### config.mk
export PLATFORM = asap7
export DESIGN_NAME = ahfp_div_multi
export DESIGN_NICKNAME = d
export VERILOG_FILES = /design/src/rtl/ahfp_pkg.sv /design/src/rtl/ahfp_div_mant.sv /design/src/rtl/ahfp_div_multi.sv
export SDC_FILE = /design/constraint.sdc
export NUM_CORES = 1
export LEC_CHECK = 0
export ABC_AREA = 1
export BUFFER_PORTS_ARGS = -buffer_cell BUFx2_ASAP7_75t_R
export CAP_MARGIN = 10
export CORE_UTILIZATION = 50
export CORNER = TC
export CTS_CLUSTER_SIZE = 30
export DETAILED_ROUTE_END_ITERATION = 8
export PLACE_DENSITY = 0.67
export SLEW_MARGIN = 40
export SYNTH_ARGS = -nofsm -noshare
export SYNTH_HDL_FRONTEND = slang
export SYNTH_SLANG_ARGS = --single-unit
export TNS_END_PERCENT = 20
### constraint.sdc
# times in ps, capacitances in fF
create_clock -name clk -period 580 [get_ports clk]
set_clock_uncertainty 20 [all_clocks]
set_input_delay 87 -clock clk [delete_from_list [all_inputs] [get_ports clk]]
set_output_delay 87 -clock clk [all_outputs]
set_load 3 [all_outputs]
### src/rtl/ahfp_pkg.sv
// ahfp_pkg: shared constants and types for the ahfp arithmetic datapath
// (multiplier and divider).
//   FP_BIAS, EXP_MAX, FP_QNAN : binary32 numeric constants
//   *_BIT / *_MSB / *_LSB     : field positions inside a binary32 word
//   state_t                   : FSM state encoding of the multi-cycle units
//   DIV_ITERS                 : quotient bits produced by the divider
package ahfp_pkg;

  localparam int          FP_BIAS  = 127;
  localparam int          EXP_MAX  = 255;
  localparam logic [31:0] FP_QNAN  = 32'h7FC0_0000;

  localparam int SIGN_BIT = 31;
  localparam int EXP_MSB  = 30;
  localparam int EXP_LSB  = 23;
  localparam int MANT_MSB = 22;

  // One quotient bit per iteration: 24 mantissa bits plus one extra so a
  // quotient in [0.5, 1) still yields a full 24-bit significand.
  localparam int DIV_ITERS = 25;

  typedef enum logic [1:0] {
    IDLE = 2'd0,
    DIV  = 2'd1,
    NORM = 2'd2,
    DONE = 2'd3
  } state_t;

endpackage

### src/rtl/ahfp_div_mant.sv
// ahfp_div_mant: radix-2 restoring mantissa divider, one quotient bit per
// clock while enabled.
//   clk, reset : clock, synchronous active-high reset (clears rem and q)
//   load       : initialise rem = {0, ma}, q = 0
//   en         : perform one restoring step this cycle
//   ma, mb     : 24-bit significands with hidden bit; mb must stay stable
//                for the whole iteration
//   q          : 25-bit quotient register, q = floor(ma * 2^24 / mb) after
//                25 steps
module ahfp_div_mant (
  input  logic        clk,
  input  logic        reset,
  input  logic        load,
  input  logic        en,
  input  logic [23:0] ma,
  input  logic [23:0] mb,
  output logic [24:0] q
);

  logic [24:0] rem;
  logic [24:0] divisor;
  logic        ge;
  logic [24:0] diff;

  assign divisor = {1'b0, mb};

  // After a successful subtract rem < mb < 2^24, so the left shift never
  // loses a set bit out of the 25-bit remainder.
  always_comb begin
    ge   = (rem >= divisor);
    diff = ge ? (rem - divisor) : rem;
  end

  always_ff @(posedge clk) begin
    if (reset) begin
      rem <= '0;
      q   <= '0;
    end else if (load) begin
      rem <= {1'b0, ma};
      q   <= '0;
    end else if (en) begin
      rem <= diff << 1;
      q   <= {q[23:0], ge};
    end
  end

endmodule

### src/rtl/ahfp_div_multi.sv
// ahfp_div_multi: multi-cycle binary32 divider, result = dataa / datab.
// Flush-to-zero, truncating, never produces denormals.
//   clk, reset : clock, synchronous active-high reset (aborts any operation)
//   start      : request, only honoured in IDLE
//   dataa      : dividend, captured when start is accepted
//   datab      : divisor, captured when start is accepted
//   busy       : high in every state except IDLE
//   done       : one-cycle pulse, result valid from this cycle
//   result     : quotient, held until the next NORM edge or reset
module ahfp_div_multi
  import ahfp_pkg::*;
(
  input  logic        clk,
  input  logic        reset,
  input  logic        start,
  input  logic [31:0] dataa,
  input  logic [31:0] datab,
  output logic        busy,
  output logic        done,
  output logic [31:0] result
);

  state_t             state;
  state_t             state_nxt;
  logic        [4:0]  cnt;

  logic               s_in;
  logic        [7:0]  ea_in;
  logic        [7:0]  eb_in;
  logic               is_special;
  logic        [31:0] special_val;

  logic               s_r;
  logic        [7:0]  ea_r;
  logic        [7:0]  eb_r;
  logic        [23:0] mb_r;
  logic               special_r;
  logic        [31:0] special_val_r;

  logic               accept;
  logic               mant_load;
  logic               mant_en;
  logic        [24:0] q;
  logic signed [9:0]  e_norm;
  logic        [22:0] mant_norm;

  // Exponent saturation: overflow goes to signed infinity, underflow flushes
  // to signed zero (no denormals are ever produced).
  function automatic logic [31:0] pack_quotient(input logic              s,
                                                input logic signed [9:0] e,
                                                input logic [22:0]       mant);
    if (e >= 10'sd255)
      return {s, 8'hFF, 23'h0};
    else if (e <= 10'sd0)
      return {s, 31'h0};
    else
      return {s, e[7:0], mant};
  endfunction

  // Operand decode and special-case classification, in priority order.
  always_comb begin
    s_in        = dataa[SIGN_BIT] ^ datab[SIGN_BIT];
    ea_in       = dataa[EXP_MSB:EXP_LSB];
    eb_in       = datab[EXP_MSB:EXP_LSB];
    is_special  = 1'b1;
    special_val = FP_QNAN;
    if (ea_in == 8'(EXP_MAX) || eb_in == 8'(EXP_MAX) ||
        (ea_in == 8'h00 && eb_in == 8'h00)) begin
      special_val = FP_QNAN;
    end else if (eb_in == 8'h00) begin
      special_val = {s_in, 8'hFF, 23'h0};
    end else if (ea_in == 8'h00) begin
      special_val = {s_in, 31'h0};
    end else begin
      is_special  = 1'b0;
      special_val = '0;
    end
  end

  assign accept    = (state == IDLE) && start;
  assign mant_load = accept && !is_special;
  assign mant_en   = (state == DIV);
  assign busy      = (state != IDLE);
  assign done      = (state == DONE);

  always_ff @(posedge clk) begin
    if (reset)
      state <= IDLE;
    else
      state <= state_nxt;
  end

  always_comb begin
    state_nxt = state;
    case (state)
      IDLE: if (start) state_nxt = is_special ? NORM : DIV;
      DIV:  if (cnt == 5'd0) state_nxt = NORM;
      NORM: state_nxt = DONE;
      DONE: state_nxt = IDLE;
      default: state_nxt = IDLE;
    endcase
  end

  always_ff @(posedge clk) begin
    if (reset) begin
      cnt <= '0;
    end else if (accept) begin
      cnt <= 5'(DIV_ITERS - 1);
    end else if (state == DIV && cnt != 5'd0) begin
      cnt <= cnt - 5'd1;
    end
  end

  // Operand capture is data only; it is fully rewritten on every accept.
  always_ff @(posedge clk) begin
    if (accept) begin
      s_r           <= s_in;
      ea_r          <= ea_in;
      eb_r          <= eb_in;
      mb_r          <= {1'b1, datab[MANT_MSB:0]};
      special_r     <= is_special;
      special_val_r <= special_val;
    end
  end

  ahfp_div_mant u_mant (
    .clk   (clk),
    .reset (reset),
    .load  (mant_load),
    .en    (mant_en),
    .ma    ({1'b1, dataa[MANT_MSB:0]}),
    .mb    (mb_r),
    .q     (q)
  );

  // q[24] set means the quotient is in [1, 2); otherwise it is in [0.5, 1)
  // and the significand is one bit lower with the exponent reduced by one.
  always_comb begin
    if (q[24]) begin
      mant_norm = q[23:1];
      e_norm    = $signed({2'b00, ea_r}) - $signed({2'b00, eb_r}) + 10'sd127;
    end else begin
      mant_norm = q[22:0];
      e_norm    = $signed({2'b00, ea_r}) - $signed({2'b00, eb_r}) + 10'sd126;
    end
  end

  always_ff @(posedge clk) begin
    if (reset)
      result <= '0;
    else if (state == NORM)
      result <= special_r ? special_val_r : pack_quotient(s_r, e_norm, mant_norm);
  end

endmodule

### asap7_excerpts/config.mk
# Some lines of asap7/config.mk
# A value set with ?= is a default, which the design's own settings replace.
export DONT_USE_CELLS          = *x1p*_ASAP7* *xp*_ASAP7*
export DONT_USE_CELLS          += SDF* ICG*
export PLACE_DENSITY ?= 0.60
export MIN_ROUTING_LAYER       ?= M2
export MIN_CLK_ROUTING_LAYER   ?= M4
export MAX_ROUTING_LAYER       ?= M7
### asap7_excerpts/tech.lef
# Some lines of asap7/lef/asap7_tech_1x_201209.lef
LAYER M1
  TYPE ROUTING ;
  DIRECTION VERTICAL ;
  PITCH 0.036 ;
  WIDTH 0.018 ;
END M1
LAYER M2
  TYPE ROUTING ;
  DIRECTION HORIZONTAL ;
  WIDTH 0.018 ;
  PITCH 0.045 0.036 ;
END M2
LAYER M3
  TYPE ROUTING ;
  DIRECTION VERTICAL ;
  PITCH 0.036 ;
  WIDTH 0.018 ;
END M3
LAYER M4
  TYPE ROUTING ;
  DIRECTION HORIZONTAL ;
  PITCH 0.048 ;
  WIDTH 0.024 ;
END M4
LAYER M5
  TYPE ROUTING ;
  DIRECTION VERTICAL ;
  PITCH 0.048 ;
  WIDTH 0.024 ;
END M5
LAYER M6
  TYPE ROUTING ;
  DIRECTION HORIZONTAL ;
  PITCH 0.064 ;
  WIDTH 0.032 ;
END M6
LAYER M7
  TYPE ROUTING ;
  DIRECTION VERTICAL ;
  PITCH 0.064 ;
  WIDTH 0.032 ;
  TYPE ROUTING ;
  DIRECTION VERTICAL ;
END M7
# Some lines of asap7/lef/asap7sc7p5t_28_R_1x_220121a.lef
SITE asap7sc7p5t
  CLASS CORE ;
  SIZE 0.054 BY 0.270 ;
END asap7sc7p5t
### asap7_excerpts/setRC.tcl
# Some lines of asap7/setRC.tcl
# kohm/um and fF/um, for estimates until the routed wires are extracted.
set_layer_rc -layer M2 -resistance 4.62311E-02 -capacitance 1.84542E-01
set_layer_rc -layer M3 -resistance 3.63251E-02 -capacitance 1.53955E-01
set_layer_rc -layer M4 -resistance 2.03083E-02 -capacitance 1.89434E-01
set_layer_rc -layer M5 -resistance 1.93005E-02 -capacitance 1.71593E-01
set_layer_rc -layer M6 -resistance 1.18619E-02 -capacitance 1.76146E-01
set_layer_rc -layer M7 -resistance 1.25311E-02 -capacitance 1.47030E-01
set_wire_rc -signal -resistance 3.23151E-02 -capacitance 1.73323E-01
set_wire_rc -clock -resistance 5.13971E-02 -capacitance 1.44549E-01
### asap7_excerpts/cells.lib
/* An excerpt, not the whole library; the values are those that the flow read. Cells: for some kinds
   of gate, the type with the most total area after synthesis of run 1. Some cells of the worst
   setup path after layout of run 1 are included. Some of that path's arcs have their delay table,
   with only the index points near the path's slews and loads. Of an arc's conditions, only those
   that set its delay on the path are kept. The other tables are samples, cut to their first index
   points. Units and nominal conditions, the same in each file, are given once. Everything else is
   left out. */
/* asap7/lib/NLDM/asap7sc7p5t_AO_RVT_TT_nldm_211120.lib.gz */
library (asap7sc7p5t_AO_RVT_TT_nldm_211120) {
  delay_model : table_lookup;
  capacitive_load_unit (1,ff);
  leakage_power_unit : "1pW";
  time_unit : "1ps";
  voltage_unit : "1V";
  input_threshold_pct_fall : 50;
  input_threshold_pct_rise : 50;
  nom_temperature : 25;
  nom_voltage : 0.7;
  output_threshold_pct_fall : 50;
  output_threshold_pct_rise : 50;
  slew_lower_threshold_pct_fall : 10;
  slew_lower_threshold_pct_rise : 10;
  slew_upper_threshold_pct_fall : 90;
  slew_upper_threshold_pct_rise : 90;
  operating_conditions (PVT_0P7V_25C) {
    process : 1;
    temperature : 25;
    voltage : 0.7;
  }
  lu_table_template (delay_template_7x7_x1) {
    variable_1 : input_net_transition;
    variable_2 : total_output_net_capacitance;
  }
  cell (AO21x1_ASAP7_75t_R) {
    area : 0.08748;
    leakage_power () {
      value : 121.333;
    }
    pin (Y) {
      direction : output;
      function : "(A1 * A2) + (B)";
    }
    pin (A1) {
      direction : input;
      capacitance : 0.556025;
      rise_capacitance : 0.556025;
      fall_capacitance : 0.547479;
    }
    pin (A2) {
      direction : input;
      capacitance : 0.57002;
      rise_capacitance : 0.57002;
      fall_capacitance : 0.56961;
    }
    pin (B) {
      direction : input;
      capacitance : 0.570737;
      rise_capacitance : 0.56451;
      fall_capacitance : 0.570737;
    }
  }
  cell (AOI21x1_ASAP7_75t_R) {
    area : 0.11664;
    pin (Y) {
      direction : output;
      function : "(!A1 * !B) + (!A2 * !B)";
      timing () {
        related_pin : "B";
        timing_sense : negative_unate;
        timing_type : combinational;
        when : "(A1 * !A2)";
        cell_fall (delay_template_7x7_x1) {
          index_1 ("10, 20, 40, 80");
          index_2 ("1.44, 2.88, 5.76");
          values ( \
            "10.2108, 13.9394, 21.1245", \
            "13.32, 17.3159, 24.5138", \
            "17.6991, 23.159, 31.7754", \
            "23.5678, 31.1132, 42.687" \
          );
        }
      }
    }
    pin (A1) {
      direction : input;
      capacitance : 1.11252;
      rise_capacitance : 1.09883;
      fall_capacitance : 1.11252;
    }
    pin (A2) {
      direction : input;
      capacitance : 0.963289;
      rise_capacitance : 0.963289;
      fall_capacitance : 0.962465;
    }
    pin (B) {
      direction : input;
      capacitance : 1.13437;
      rise_capacitance : 1.13437;
      fall_capacitance : 1.1324;
    }
  }
}
/* asap7/lib/NLDM/asap7sc7p5t_INVBUF_RVT_TT_nldm_220122.lib.gz */
library (asap7sc7p5t_INVBUF_RVT_TT_nldm_211120) {
  lu_table_template (delay_template_7x7_x1) {
    variable_1 : input_net_transition;
    variable_2 : total_output_net_capacitance;
  }
  cell (INVx3_ASAP7_75t_R) {
    area : 0.0729;
    pin (Y) {
      direction : output;
      function : "!A";
      timing () {
        related_pin : "A";
        timing_sense : negative_unate;
        timing_type : combinational;
        cell_fall (delay_template_7x7_x1) {
          index_1 ("10, 20, 40");
          index_2 ("1.44, 2.88, 5.76");
          values ( \
            "6.43062, 8.34563, 11.4836", \
            "8.38607, 10.9878, 14.9703", \
            "10.9016, 14.5221, 19.9901" \
          );
        }
      }
    }
    pin (A) {
      direction : input;
      capacitance : 1.76686;
      rise_capacitance : 1.76574;
      fall_capacitance : 1.76686;
    }
  }
}
/* asap7/lib/NLDM/asap7sc7p5t_OA_RVT_TT_nldm_211120.lib.gz */
library (asap7sc7p5t_OA_RVT_TT_nldm_211120) {
  lu_table_template (delay_template_7x7_x1) {
    variable_1 : input_net_transition;
    variable_2 : total_output_net_capacitance;
  }
  cell (OAI21x1_ASAP7_75t_R) {
    area : 0.11664;
    pin (Y) {
      direction : output;
      function : "(!A1 * !A2) + (!B)";
      timing () {
        related_pin : "B";
        timing_sense : negative_unate;
        timing_type : combinational;
        when : "(!A1 * A2)";
        cell_rise (delay_template_7x7_x1) {
          index_1 ("10, 20");
          index_2 ("1.44, 2.88");
          values ( \
            "9.22537, 12.1412", \
            "12.2765, 15.8883" \
          );
        }
      }
    }
    pin (A1) {
      direction : input;
      capacitance : 1.1124;
      rise_capacitance : 1.1124;
      fall_capacitance : 1.09705;
    }
    pin (A2) {
      direction : input;
      capacitance : 0.952497;
      rise_capacitance : 0.952497;
      fall_capacitance : 0.952422;
    }
    pin (B) {
      direction : input;
      capacitance : 1.25069;
      rise_capacitance : 1.24855;
      fall_capacitance : 1.25069;
    }
  }
}
/* asap7/lib/NLDM/asap7sc7p5t_SEQ_RVT_TT_nldm_220123.lib */
library (asap7sc7p5t_SEQ_RVT_TT_nldm_220123) {
  power_lut_template (passive_power_template_7x1) {
    variable_1 : input_transition_time;
  }
  cell (DFFHQNx1_ASAP7_75t_R) {
    area : 0.2916;
    leakage_power () {
      value : 229.737;
    }
    pin (QN) {
      direction : output;
      function : "IQN";
    }
    pin (CLK) {
      direction : input;
      capacitance : 0.474736;
      rise_capacitance : 0.474467;
      fall_capacitance : 0.474736;
      internal_power () {
        when : "(!D * !QN)";
        fall_power (passive_power_template_7x1) {
          index_1 ("5, 10, 20");
          values ( \
            "0.573837, 0.570405, 0.564506" \
          );
        }
      }
    }
    pin (D) {
      direction : input;
      capacitance : 0.558822;
      rise_capacitance : 0.558822;
      fall_capacitance : 0.555706;
    }
    ff (IQN,IQNN) {
      clocked_on : "CLK";
      next_state : "!D";
    }
  }
}
/* asap7/lib/NLDM/asap7sc7p5t_SIMPLE_RVT_TT_nldm_211120.lib.gz */
library (asap7sc7p5t_SIMPLE_RVT_TT_nldm_211120) {
  lu_table_template (delay_template_7x7_x1) {
    variable_1 : input_net_transition;
    variable_2 : total_output_net_capacitance;
  }
  cell (NAND2x1_ASAP7_75t_R) {
    area : 0.08748;
    pin (Y) {
      direction : output;
      function : "(!A) + (!B)";
      timing () {
        related_pin : "B";
        timing_sense : negative_unate;
        timing_type : combinational;
        cell_fall (delay_template_7x7_x1) {
          index_1 ("80, 160, 320");
          index_2 ("0.72, 1.44");
          values ( \
            "15.9811, 21.3879", \
            "19.2702, 26.6206", \
            "21.6028, 31.7518" \
          );
        }
      }
    }
    pin (A) {
      direction : input;
      capacitance : 0.990183;
      rise_capacitance : 0.990183;
      fall_capacitance : 0.953971;
    }
    pin (B) {
      direction : input;
      capacitance : 0.990331;
      rise_capacitance : 0.988843;
      fall_capacitance : 0.990331;
    }
  }
  cell (NOR2x1_ASAP7_75t_R) {
    area : 0.08748;
    leakage_power () {
      value : 82.0628;
    }
    pin (Y) {
      direction : output;
      function : "(!A * !B)";
    }
    pin (A) {
      direction : input;
      capacitance : 1.00136;
      rise_capacitance : 0.963743;
      fall_capacitance : 1.00136;
    }
    pin (B) {
      direction : input;
      capacitance : 1.01718;
      rise_capacitance : 1.01718;
      fall_capacitance : 1.01471;
    }
  }
  cell (NOR2x2_ASAP7_75t_R) {
    area : 0.1458;
    pin (Y) {
      direction : output;
      function : "(!A * !B)";
      timing () {
        related_pin : "A";
        timing_sense : negative_unate;
        timing_type : combinational;
        cell_fall (delay_template_7x7_x1) {
          index_1 ("20, 40, 80");
          index_2 ("2.88, 5.76");
          values ( \
            "16.426, 21.2654", \
            "21.9103, 27.9938", \
            "29.2631, 37.7358" \
          );
        }
      }
    }
    pin (A) {
      direction : input;
      capacitance : 1.93079;
      rise_capacitance : 1.86264;
      fall_capacitance : 1.93079;
    }
    pin (B) {
      direction : input;
      capacitance : 2.05083;
      rise_capacitance : 2.05083;
      fall_capacitance : 2.04352;
    }
  }
}
# ---- Word level (Yosys, flattened, before mapping)
# Index checks and enable logic that the tools add are counted.
# Widths: inputs -> output; s select.
dict set report classes {
  n_bitwise 1
  n_eq_ne 7
  n_reduce_logical 19
  n_addsub 5
  muxes 19
  order_cmp 3
}
# op n
set op_table {}
lappend op_table {{$mux 32} 3}
lappend op_table {{$mux 24} 3}
lappend op_table {{$mux 31} 2}
lappend op_table {{$ge 25x24->1} 1}
lappend op_table {{$sub 24x24->24} 1}
lappend op_table {{$mux 23} 1}
lappend op_table {{$add 9x8->10 const B} 2}
lappend op_table {{$eq 8x8->1 const B} 2}
lappend op_table {{$logic_not 8->1} 2}
lappend op_table {{$ge 10x9->1 const B} 1}
lappend op_table {{$le 10x1->1 const B} 1}
lappend op_table {{$mux 10} 1}
lappend op_table {{$mux 5} 2}
lappend op_table {{$sub 8x8->9} 1}
lappend op_table {{$pmux 2 s4} 1}
lappend op_table {{$mux 2} 3}
lappend op_table {{$reduce_bool 2->1} 3}
lappend op_table {{$reduce_or 2->1} 3}
lappend op_table {{$logic_not 5->1} 1}
lappend op_table {{$reduce_bool 5->1} 1}
lappend op_table {{$sub 5x1->5 const B} 1}
lappend op_table {{$eq 2x2->1 const B} 2}
lappend op_table {{$logic_and 1x1->1} 4}
lappend op_table {{$mux 1} 3}
lappend op_table {{8 further kinds} 9}
dict set report totals {
  out_inout_bits 34
  ff_bits 162
}

# ---- Logic depth before layout (Yosys ltp)
# Gate-level depths: netlist of run 1.
dict set report depth {
  depth_word 7
  depth_mapped 17
  mapped_depth_nobuf 16
}

# ---- Hierarchy
# Synthesis of run 1 repeated with hierarchy kept, for this count alone.
dict set report hier_totals {
  hier_cells 1229
  hier_area_um2 142.403
}
# mod cells_per_inst instances area_each_um2
set modules_own_cells {}
lappend modules_own_cells {ahfp_div_multi 612 1 71.369}
lappend modules_own_cells {ahfp_div_mant 617 1 71.034}

# ---- Worst setup path before layout of run 1
# No wires, ideal clock.
dict set report synth_timing {
  kind {reg2reg}
  from {register eb_r[0]}
  to {register result[10]}
  setup_slack_ps 132.9
  arrival_ps 405.6
  path_buffers 1
  setup_time_ps 21.5
  stages_incl_launch_ff 17
  period_less_slack_ps 447.1
  path_cell_list {DFFHQNx1 > INVx2 > NAND2x2 > FAx1 > INVx1 > AOI21x1 > NAND2x2 > INVx3 > OAI21x1 > NOR2x2 > NAND3x2 > AOI21x1 > AO31x2 > NOR2x2 > BUFx12f > NAND2x2 > AOI21x1}
}
dict set report synth_between {
  elab_chain_len 7
  word_cells_on_any_way 9
  cone_classes {add/sub: 3; order compare: 2; mux: 4}
}
# element line_no
set synth_lines {}
lappend synth_lines {{from (decl)} ahfp_div_multi.sv:35} ;# logic [7:0] eb_r;
lappend synth_lines {{from (signal assigned)} ahfp_div_multi.sv:119} ;# eb_r <= eb_in;
lappend synth_lines {{$sub 8x8->9 (*)} {ahfp_div_multi.sv:141, ahfp_div_multi.sv:144}}
lappend synth_lines {{$add 9x8->10 (on tied branches)} {ahfp_div_multi.sv:144, ahfp_div_multi.sv:141}}
lappend synth_lines {{$mux 10 (*)} ahfp_div_multi.sv:139} ;# if (q[24]) begin
lappend synth_lines {{$le 10x1->1} ahfp_div_multi.sv:54} ;# else if (e <= 10'sd0)
lappend synth_lines {{$mux 31} ahfp_div_multi.sv:54}
lappend synth_lines {{$mux 31 (*)} ahfp_div_multi.sv:52} ;# if (e >= 10'sd255)
lappend synth_lines {{$mux 32 (*)} ahfp_div_multi.sv:152} ;# result <= special_r ? special_val_r : pack_quotient(s_r, e_norm, mant_norm);
lappend synth_lines {{to (signal assigned)} ahfp_div_multi.sv:152}
lappend synth_lines {{to (decl)} ahfp_div_multi.sv:20} ;# output logic [31:0] result
# Mark *: on every way between the ends. The rest lies on a longest branch, timed or not.
# A chain may end at the register's enable or synchronous reset.

# ---- Worst setup path after layout of run 1
dict set report layout_timing {
  from {register eb_r[0]}
  to {register result[2]}
}
# The elaborated chain is that of the path after synthesis.

# ---- Use of the excerpt's cells after synthesis of run 1
# cell n area_um2
set synth_cell_usage {}
lappend synth_cell_usage {DFFHQNx1 133 38.783}
lappend synth_cell_usage {AO21x1 171 14.959}
lappend synth_cell_usage {NOR2x1 123 10.760}
lappend synth_cell_usage {AOI21x1 86 10.031}
lappend synth_cell_usage {NAND2x1 59 5.161}
lappend synth_cell_usage {OAI21x1 25 2.916}
lappend synth_cell_usage {NOR2x2 5 0.729}
lappend synth_cell_usage {INVx3 1 0.073}
lappend synth_cell_usage {{types not in the excerpt (32)} 488 44.819}
lappend synth_cell_usage {total 1091 128.231}

# ---- Slew, load and delay along the final worst setup path of run 1
# Loads are pin plus wire capacitance. Wire resistance can move a delay away from a plain table lookup.
dict set report layout_launch {
  kind {reg2reg}
  launch_clock_arrival_ps 83.0
}
# cell pins edges input_wire_delay_ps input_slew_ps output_load_fF arc_delay_ps out_arrival_ps
set layout_path_arcs {}
lappend layout_path_arcs {DFFHQNx1 CLK->QN rise->rise 0.0 15.1 4.12 68.7 151.8}
lappend layout_path_arcs {INVx2 A->Y rise->fall 0.2 48.7 2.08 15.6 167.6}
lappend layout_path_arcs {NAND2x2 B->Y fall->rise 0.2 18.0 2.72 15.8 183.5}
lappend layout_path_arcs {FAx1 CI->SN rise->fall 0.2 27.5 1.84 64.5 248.1}
lappend layout_path_arcs {INVx1 A->Y fall->rise 0.1 59.0 1.25 22.6 270.8}
lappend layout_path_arcs {AOI21x1 B->Y rise->fall 0.1 25.8 2.89 19.0 289.9}
lappend layout_path_arcs {NAND2x2 A->Y fall->rise 0.2 44.1 3.17 26.9 316.9}
lappend layout_path_arcs {INVx3 A->Y rise->fall 0.4 28.2 2.46 11.5 328.9}
lappend layout_path_arcs {OAI21x1 B->Y fall->rise 0.1 12.5 1.90 10.9 339.9}
lappend layout_path_arcs {NOR2x2 A->Y rise->fall 0.1 25.2 3.79 19.4 359.4}
lappend layout_path_arcs {NAND3x2 A->Y fall->rise 0.3 21.3 5.81 24.9 384.6}
lappend layout_path_arcs {AOI21x1 A2->Y rise->fall 0.4 39.7 3.74 24.3 409.2}
lappend layout_path_arcs {AO31x2 B->Y fall->fall 0.4 32.5 7.50 38.9 448.5}
lappend layout_path_arcs {NOR2x2 B->Y fall->rise 0.4 31.2 25.95 56.7 505.6}
lappend layout_path_arcs {NAND2x1 B->Y rise->fall 14.9 136.3 1.02 21.1 541.6}
lappend layout_path_arcs {AOI21x1 A2->Y fall->rise 0.1 29.6 0.61 15.2 556.9}
dict set report layout_capture {
  arrival_ps 556.9
  t_required_ps 623.0
  setup_slack_ps 66.1
}

==> run_results.csv, run 1 <==
group,metric,value,unit
outcome,status,"complete, no violations",
finish,antenna_cells,0,
logic_synthesis,synth_cells,1091,
clock_network,root_buffer,"BUFx4",
sta,tightest_slew,171.5,ps
finish,layout_commonest_cell,"AO21x1",
finish,drive_above_1_share,29.33,%
pwr,clockPowerShare,14.2,%
sta,post-route-period-util,88.60,%
critical_path,cp_data_arrival_time,557,ps
sta,max_freq,1.946,GHz
finish,nFillCells,1476,
route,drc,0,
floorplanning,die_y,18.01,µm
placement,dpl.hpwl,1669,µm
route,vias,8790,
critical_path,crit_type,"flip-flop to flip-flop",
clock_network,clock_path_buffers,2,
placement,gp_congestion,0.5322,
route,ant_nets,0,
logic_synthesis,synth.distinct_cells,40,
floorplanning,initial_core_util,50.36,%
critical_path,startpoint_type,"flip-flop",
logic_synthesis,yosys_warnings,1,
sta,finalMaxSlewViolations,0,
logic_synthesis,avgSynthCellArea,0.1175,µm²
logic_synthesis,syn-num-nets,1160,
finish,mostFrequentLayoutCells,"AO21x1, INVx1, DFFHQNx1, NOR2x1, BUFx2",
route,wl_per_cell,1.707,µm
pwr,finalPower,0.002038,W
route,dr.pass1.iters,3,
hold_path,hold_path.class,"primary input to flip-flop",
pwr,p_per_area,14160,nW/µm²
grt,grt_max_degree,86,
clock_network,postCtsSetupRepairBufs,0,
pwr,power.leakage,126.4,nW
sta,setup_tns,0,ps
route,drt_iter0_drc,184,
grt,grt_overflow,0,
critical_path,ff2ff_path_depth,15,
pwr,netSwitchingFraction,45.69,%
sta,finalSetupViolCount,0,
job,max_cap_violations,0,
floorplanning,die_area,324.5,µm²
hold_path,holdPathStages,2,
sta,hold_viol,0,
pwr,p_comb_share,62.5,%
logic_synthesis,ys_seq_area_share,30.24,%
clock_network,numCtsBuffers,17,
clock_network,cts_tree,"done",
critical_path,crit_path_end_kind,"flip-flop",
clock_network,cts-resized-gates,0,
clock_network,clock_latency,84,ps
clock_network,cts.clk_slew.worst_paths,15,ps
grt,grt_pass1_vias,8281,
pwr,p_seq_share,23.3,%
floorplanning,die_w,18.01,µm
critical_path,critPathRequiredTime,623,ps
floorplanning,row_count,59,
clock_network,cts-htree-levels,4,
pwr,cellInternalPower,0.001107,W
sta,min_period,513.9,ps
sta,maxSlewHeadroom,46.40,%
grt,grt_pass1_wl,3697,µm
pwr,ir_drop,0.007737,V
floorplanning,core_area,254.6,µm²
logic_synthesis,ys_ff_latch,133,
clock_network,cts.sinks,133,
critical_path,crit_fanout,13,
finish,syn_to_final_growth,12.26,%
route,drt-total-wl,2262,µm
sta,rsz0062_at_grt,"no",
floorplanning,ioPinCount,101,
pwr,p_sw,0.0009309,W
finish,num-nets-final,1264,
logic_synthesis,syn-cell-area,128.2,µm²
placement,port_buffers,100,
route,via_per_inst,6.634,
sta,timing.hold.ws,4.798,ps
grt,gr-usage-all-layers,8.577,%
synthesized netlist by cell type (all sizes together):
cell type | number | area (µm²)
BUF | 49 | 3.835
OA21 | 27 | 2.756
OR2 | 2 | 0.1750
NOR2 | 128 | 11.49
AO221 | 2 | 0.2916
DFFHQN | 133 | 38.78
INV | 176 | 7.873
NAND3 | 16 | 2.697
AND2 | 35 | 3.062
OR5 | 1 | 0.1166
OAI21 | 25 | 2.916
NOR3 | 5 | 0.8019
AO32 | 2 | 0.2333
AOI21 | 86 | 10.03
OA22 | 21 | 3.062
NAND2 | 74 | 7.348
OAI22 | 2 | 0.2916
XOR2 | 29 | 4.680
AO31 | 1 | 0.2333
FA | 2 | 0.4082
XNOR2 | 31 | 4.972
AOI221 | 1 | 0.2041
OR4 | 4 | 0.4082
AOI22 | 2 | 0.2916
AND3 | 38 | 3.324
MAJ | 1 | 0.1312
AO21 | 171 | 14.96
AND4 | 3 | 0.3062
OA211 | 15 | 1.750
OR3 | 9 | 0.8019
per-layer routing:
metal | up-vias | wire, µm | global-route usage [%]
M1 | 3751 | - | -
M4 | 68 | 160 | 2.248
M7 | - | 0 | 0
M2 | 4662 | 948 | 19.74
M3 | 309 | 1101 | 17.59
M6 | 0 | 0 | 0
M5 | 0 | 51 | 2.113
timing repair:
action	in CTS	in global routing
endpoints found under the hold margin	0	17
hold buffers	0	17
endpoints found under the setup margin	0	0
state kept, by name, summed over array words and instances, names as in the netlist:
register       flops
result            32
u_mant.q          25
u_mant.rem        25
mb_r              23
ea_r               8
eb_r               8
cnt                5
special_val_r      3
state              2
s_r                1
special_r          1
stage by stage:
stage / instances / cell area [µm²] / util [%] / setup WS [ps]
2_1_floorplan: 1091 / 128.2 / - / 132.9
3_3_place_gp: 1270 / 136.1 / 53.44 / 81.99
3_5_place_dp: 1272 / 136.4 / 53.55 / 73.91
4_1_cts: 1303 / 141.7 / 55.66 / 66.31
5_1_grt: 1325 / 143.9 / 56.53 / 42.22
6_report: 1325 / 143.9 / 56.53 / 66.11
cell families after synthesis:
kind of cell               count (synthesis)  share of synthesized area, %
buffers and inverters                    225                         9.130
AOI/OAI and AO/OA                        355                         28.87
and+or+nand+nor                          315                         23.81
adders and majority gates                  3                        0.4207
DFF                                      133                         30.24
xor gates and xnor gates                  60                         7.527
critical path, stage by stage (launching register included):
cell and delay, ps:
DFFHQNx1 69, INVx2 16, NAND2x2 16, FAx1 64, INVx1 23, AOI21x1 19, NAND2x2 27, INVx3 12
OAI21x1 11, NOR2x2 19, NAND3x2 25, AOI21x1 24, AO31x2 39, NOR2x2 57, NAND2x1 21, AOI21x1 15
cell type report:
type                            count  area [µm²]  area share, %
Clock inverter                      8      0.7144         0.4963
Sequential cell                   133       38.78          26.94
Multi-Input combinational cell    733       77.74          54.01
Inverter                          176       7.873          5.469
Tap cell                          118       3.441          2.390
Clock buffer                       23       4.651          3.231
Timing Repair Buffer              134       10.75          7.465
power by group through the flow:
stage | sequential (W) | combinational (W) | clock, W
3_5_place_dp | 0.000485 | 0.00126 | 0
3_3_place_gp | 0.000484 | 0.00125 | 0
4_1_cts | 0.000476 | 0.00127 | 0.000292
2_1_floorplan | 0.000471 | 0.00120 | 0
6_report | 0.000476 | 0.00127 | 0.000289
5_1_grt | 0.000481 | 0.00133 | 0.000300
path summary, 6_finish.rpt:
| path | start | end | slack, ps |
|---|---|---|---|
| setup reg to reg | eb_r[0] | result[2] | 66 |
| setup / recovery | eb_r[0] | result[2] | 66 |
| hold / removal | datab[17] | mb_r[17] | 5 |
| hold reg to reg | result[30] | result[30] | 43 |
No activity file was read; power rests on OpenSTA's default activity.
==> inputs of run 2 (changes only) <==
--- a/config.mk
+++ b/config.mk
@@ -5,7 +5,6 @@
 export SDC_FILE = /design/constraint.sdc
 export NUM_CORES = 1
 export LEC_CHECK = 0
-export ABC_AREA = 1
 export BUFFER_PORTS_ARGS = -buffer_cell BUFx2_ASAP7_75t_R
 export CAP_MARGIN = 10
 export CORE_UTILIZATION = 50
==> run 2 against run 1 <==
  * Sequential power rose by 7.4%
  * Register-to-register slack got worse by 9.9 ps
  * Sequential share of layout area grew 1.8 points
  * Global-route usage is 0.74 points higher
  * Final area decreased by 6.4%
  * Worst hold slack improved by 1.1 ps
  * First-iteration DRC count is 39% higher
  * Synthesized cell count decreased by 12%
  * Critical path depth fell by 1
  * Critical endpoint is now result[11]
==> run_results.csv, run 2 <==
group,metric,value,unit
critical_path,cp-startpoint,"eb_r[0]",
pwr,cellInternalPower,0.001132,W
floorplanning,ioPinCount,101,
logic_synthesis,synth_top_area_cell,"DFFHQNx1",
pwr,p_seq_share,27.8,%
placement,dpl.hpwl,1684,µm
clock_network,cts.hold.buffers_added,1,
grt,grt_pass1_wl,3735,µm
floorplanning,core_area,237.7,µm²
sta,max_freq,1.909,GHz
clock_network,cts-resized-gates,0,
critical_path,crit_end,"result[11]",
sta,hold_viol,0,
logic_synthesis,yosys_warnings,1,
finish,antenna_cells,0,
clock_network,cts.sinks,133,
sta,setup_tns,0,ps
route,dr.pass1.iters,4,
sta,rsz0062_at_grt,"no",
finish,regMostFlops,"result",
clock_network,cts_tree,"done",
logic_synthesis,avgSynthCellArea,0.1252,µm²
logic_synthesis,synth_most_common_cell,"DFFHQNx1",
critical_path,rr_endpoint,"result[11]",
critical_path,regToRegSetupSlack,56,ps
critical_path,ff2ff_path_depth,14,
finish,num-nets-final,1120,
clock_network,clock_latency,85,ps
clock_network,clock_path_buffers,2,
route,drt-total-wl,2318,µm
pwr,p_sw,0.0007065,W
critical_path,cp_cell_sequence,"INVx2, NAND2x1, FAx1, INVx1, MAJx2, AO221x1, OA211x2, XNOR2x2, AND3x2, AOI21x1, AND2x2, OR5x1, BUFx3, OAI22x1",
route,ant_nets,0,
critical_path,startpoint_type,"flip-flop",
logic_synthesis,syn-cell-area,120.4,µm²
sta,finalSetupViolCount,0,
critical_path,critPathRequiredTime,624,ps
finish,finalNonFillerCells,1178,
clock_network,root_buffer,"BUFx4",
sta,post-route-period-util,90.31,%
logic_synthesis,syn-num-nets,1031,
logic_synthesis,ys_seq_area_share,32.21,%
grt,grt_pass1_vias,7758,
finish,drive_above_1_share,41.07,%
critical_path,crit_path_end_kind,"flip-flop",
placement,port_buffers,100,
pwr,netSwitchingFraction,38.42,%
critical_path,worst-path-stages,14,
logic_synthesis,synth_top_area_share,32.21,%
logic_synthesis,synthArstFlopShare,0,%
route,wl_per_cell,1.968,µm
critical_path,crit_fanout,23,
grt,grt_max_degree,39,
grt,grt_overflow,0,
sta,tightest_slew,172.0,ps
route,drc,0,
sta,min_period,523.8,ps
critical_path,crit_slowest_cell,"DFFHQNx1",
route,via_per_inst,7.236,
sta,maxSlewHeadroom,46.26,%
finish,syn_to_final_growth,11.93,%
pwr,p_comb_share,55.1,%
floorplanning,initial_core_util,50.66,%
pwr,power.leakage,119.5,nW
logic_synthesis,ys_ff_latch,133,
critical_path,crit_type,"flip-flop to flip-flop",
finish,nFillCells,1335,
critical_path,cp_num_buf_inv,3,
logic_synthesis,ys.flop_type,"DFFHQNx1",
floorplanning,die_area,306.8,µm²
logic_synthesis,synth_common_cells,"DFFHQNx1, INVx1, AO21x1",
critical_path,reg2reg_from,"eb_r[0]",
pwr,ir_drop,0.003586,V
route,vias,8524,
job,max_cap_violations,0,
critical_path,cp_data_arrival_time,568,ps
placement,gp_congestion,0.5466,
pwr,clockPowerShare,17.1,%
grt,gr-usage-all-layers,9.313,%
finish,top_regs,"result: 32 flops, u_mant.q: 25 flops, u_mant.rem: 25 flops",
clock_network,cts-htree-levels,4,
finish,largest_reg_flops,32,
finish,seq_area,38.78,µm²
placement,dp_cells,1135,
route,drt_iter0_drc,255,
floorplanning,die_y,17.52,µm
finish,mostFrequentLayoutCells,"DFFHQNx1, INVx1, BUFx2, AO21x1, AND2x2",
hold_path,holdPathStages,2,
floorplanning,row_count,57,
logic_synthesis,synth_area_leaders,"DFFHQNx1, XNOR2x2, AO21x1, AND2x2, OR3x1",
hold_path,hold_path.class,"primary input to flip-flop",
finish,layout_commonest_cell,"DFFHQNx1",
logic_synthesis,synth.distinct_cells,46,
logic_synthesis,synth_cells,962,
finish,multi_input_area,70.87,µm²
clock_network,cts.clk_slew.worst_paths,18,ps
critical_path,cp_top_family,"simple AND/OR/NAND/NOR gates",
outcome,status,"complete, no violations",
floorplanning,die_w,17.52,µm
critical_path,critPathMaxStageDelay,58,ps
clock_network,postCtsSetupRepairBufs,0,
sta,finalMaxSlewViolations,0,
clock_network,numCtsBuffers,17,
pwr,p_per_area,13650,nW/µm²
## run 2: cell type report
class | count | area share (%)
tap | 114 | 2.467
timing repair buffer | 122 | 6.784
clock inverter | 9 | 0.9737
inverter | 139 | 4.706
clock buffer | 23 | 3.700
sequential | 133 | 28.78
multi-input combinational | 638 | 52.59
## run 2: layer usage
metal | vias to the layer above | part of all wire (%) | wire length, µm | global-route usage [%]
M7 | - | 0 | 0 | 0
M6 | 0 | 0 | 0 | 0
M5 | 0 | 2.5 | 58 | 2.337
M4 | 60 | 7.7 | 178 | 2.694
M3 | 390 | 47 | 1087 | 17.77
M2 | 4617 | 43 | 994 | 22.84
M1 | 3457 | - | - | -
## run 2: worst min path at each step
stage,from,end,slack [ps]
2_1_floorplan,result[10],result[10],31
3_3_place_gp,result[5],result[5],32
3_5_place_dp,result[11],result[11],32
4_1_cts,datab[9],mb_r[9],0.7
5_1_grt,dataa[12],u_mant.rem[12],0.6
6_report,datab[29],eb_r[6],6
## run 2: cell families (layout without fill, tap and decap cells)
| group | after synthesis | after routing | synth area share, % |
|---|---|---|---|
| fa+ha+maj | 24 | 24 | 2.737 |
| flops | 133 | 133 | 32.21 |
| compound gates | 283 | 283 | 26.88 |
| simple gates | 260 | 260 | 19.73 |
| buf+inv | 191 | 293 | 8.925 |
| xor+xnor | 71 | 71 | 9.518 |
## run 2: stage by stage
| step | cell area (µm²) | utilization, % | total power [W] | setup WS, ps | hold slack (ps) |
|---|---|---|---|---|---|
| after floorplan | 120.4 | - | 0.001442 | 94.26 | 30.58 |
| after global placement | 127.4 | 53.60 | 0.001523 | 68.31 | 31.97 |
| after detailed placement | 127.7 | 53.71 | 0.001529 | 62.03 | 32.37 |
| after CTS | 134.0 | 56.39 | 0.001839 | 54.76 | 0.6770 |
| after global routing | 134.8 | 56.70 | 0.001902 | 36.83 | 0.6470 |
| final | 134.8 | 56.70 | 0.001839 | 56.22 | 5.924 |
## run 2: power by group through the flow
stage	registers [W]	clock network, W	logic, W
CTS	0.000512	0.000316	0.00101
finish	0.000511	0.000314	0.00101
detailed placement	0.000521	0	0.00101
global route	0.000518	0.000326	0.00106
floorplan	0.000500	0	0.000942
global placement	0.000521	0	0.00100
## run 2: worst reg2reg max path: stages, from the launching register on
cell	delay, ps
DFFHQNx1	58
INVx2	16
NAND2x1	14
FAx1	36
INVx1	18
MAJx2	32
AO221x1	28
OA211x2	39
XNOR2x2	35
AND3x2	38
AOI21x1	16
AND2x2	22
OR5x1	46
BUFx3	44
OAI22x1	43
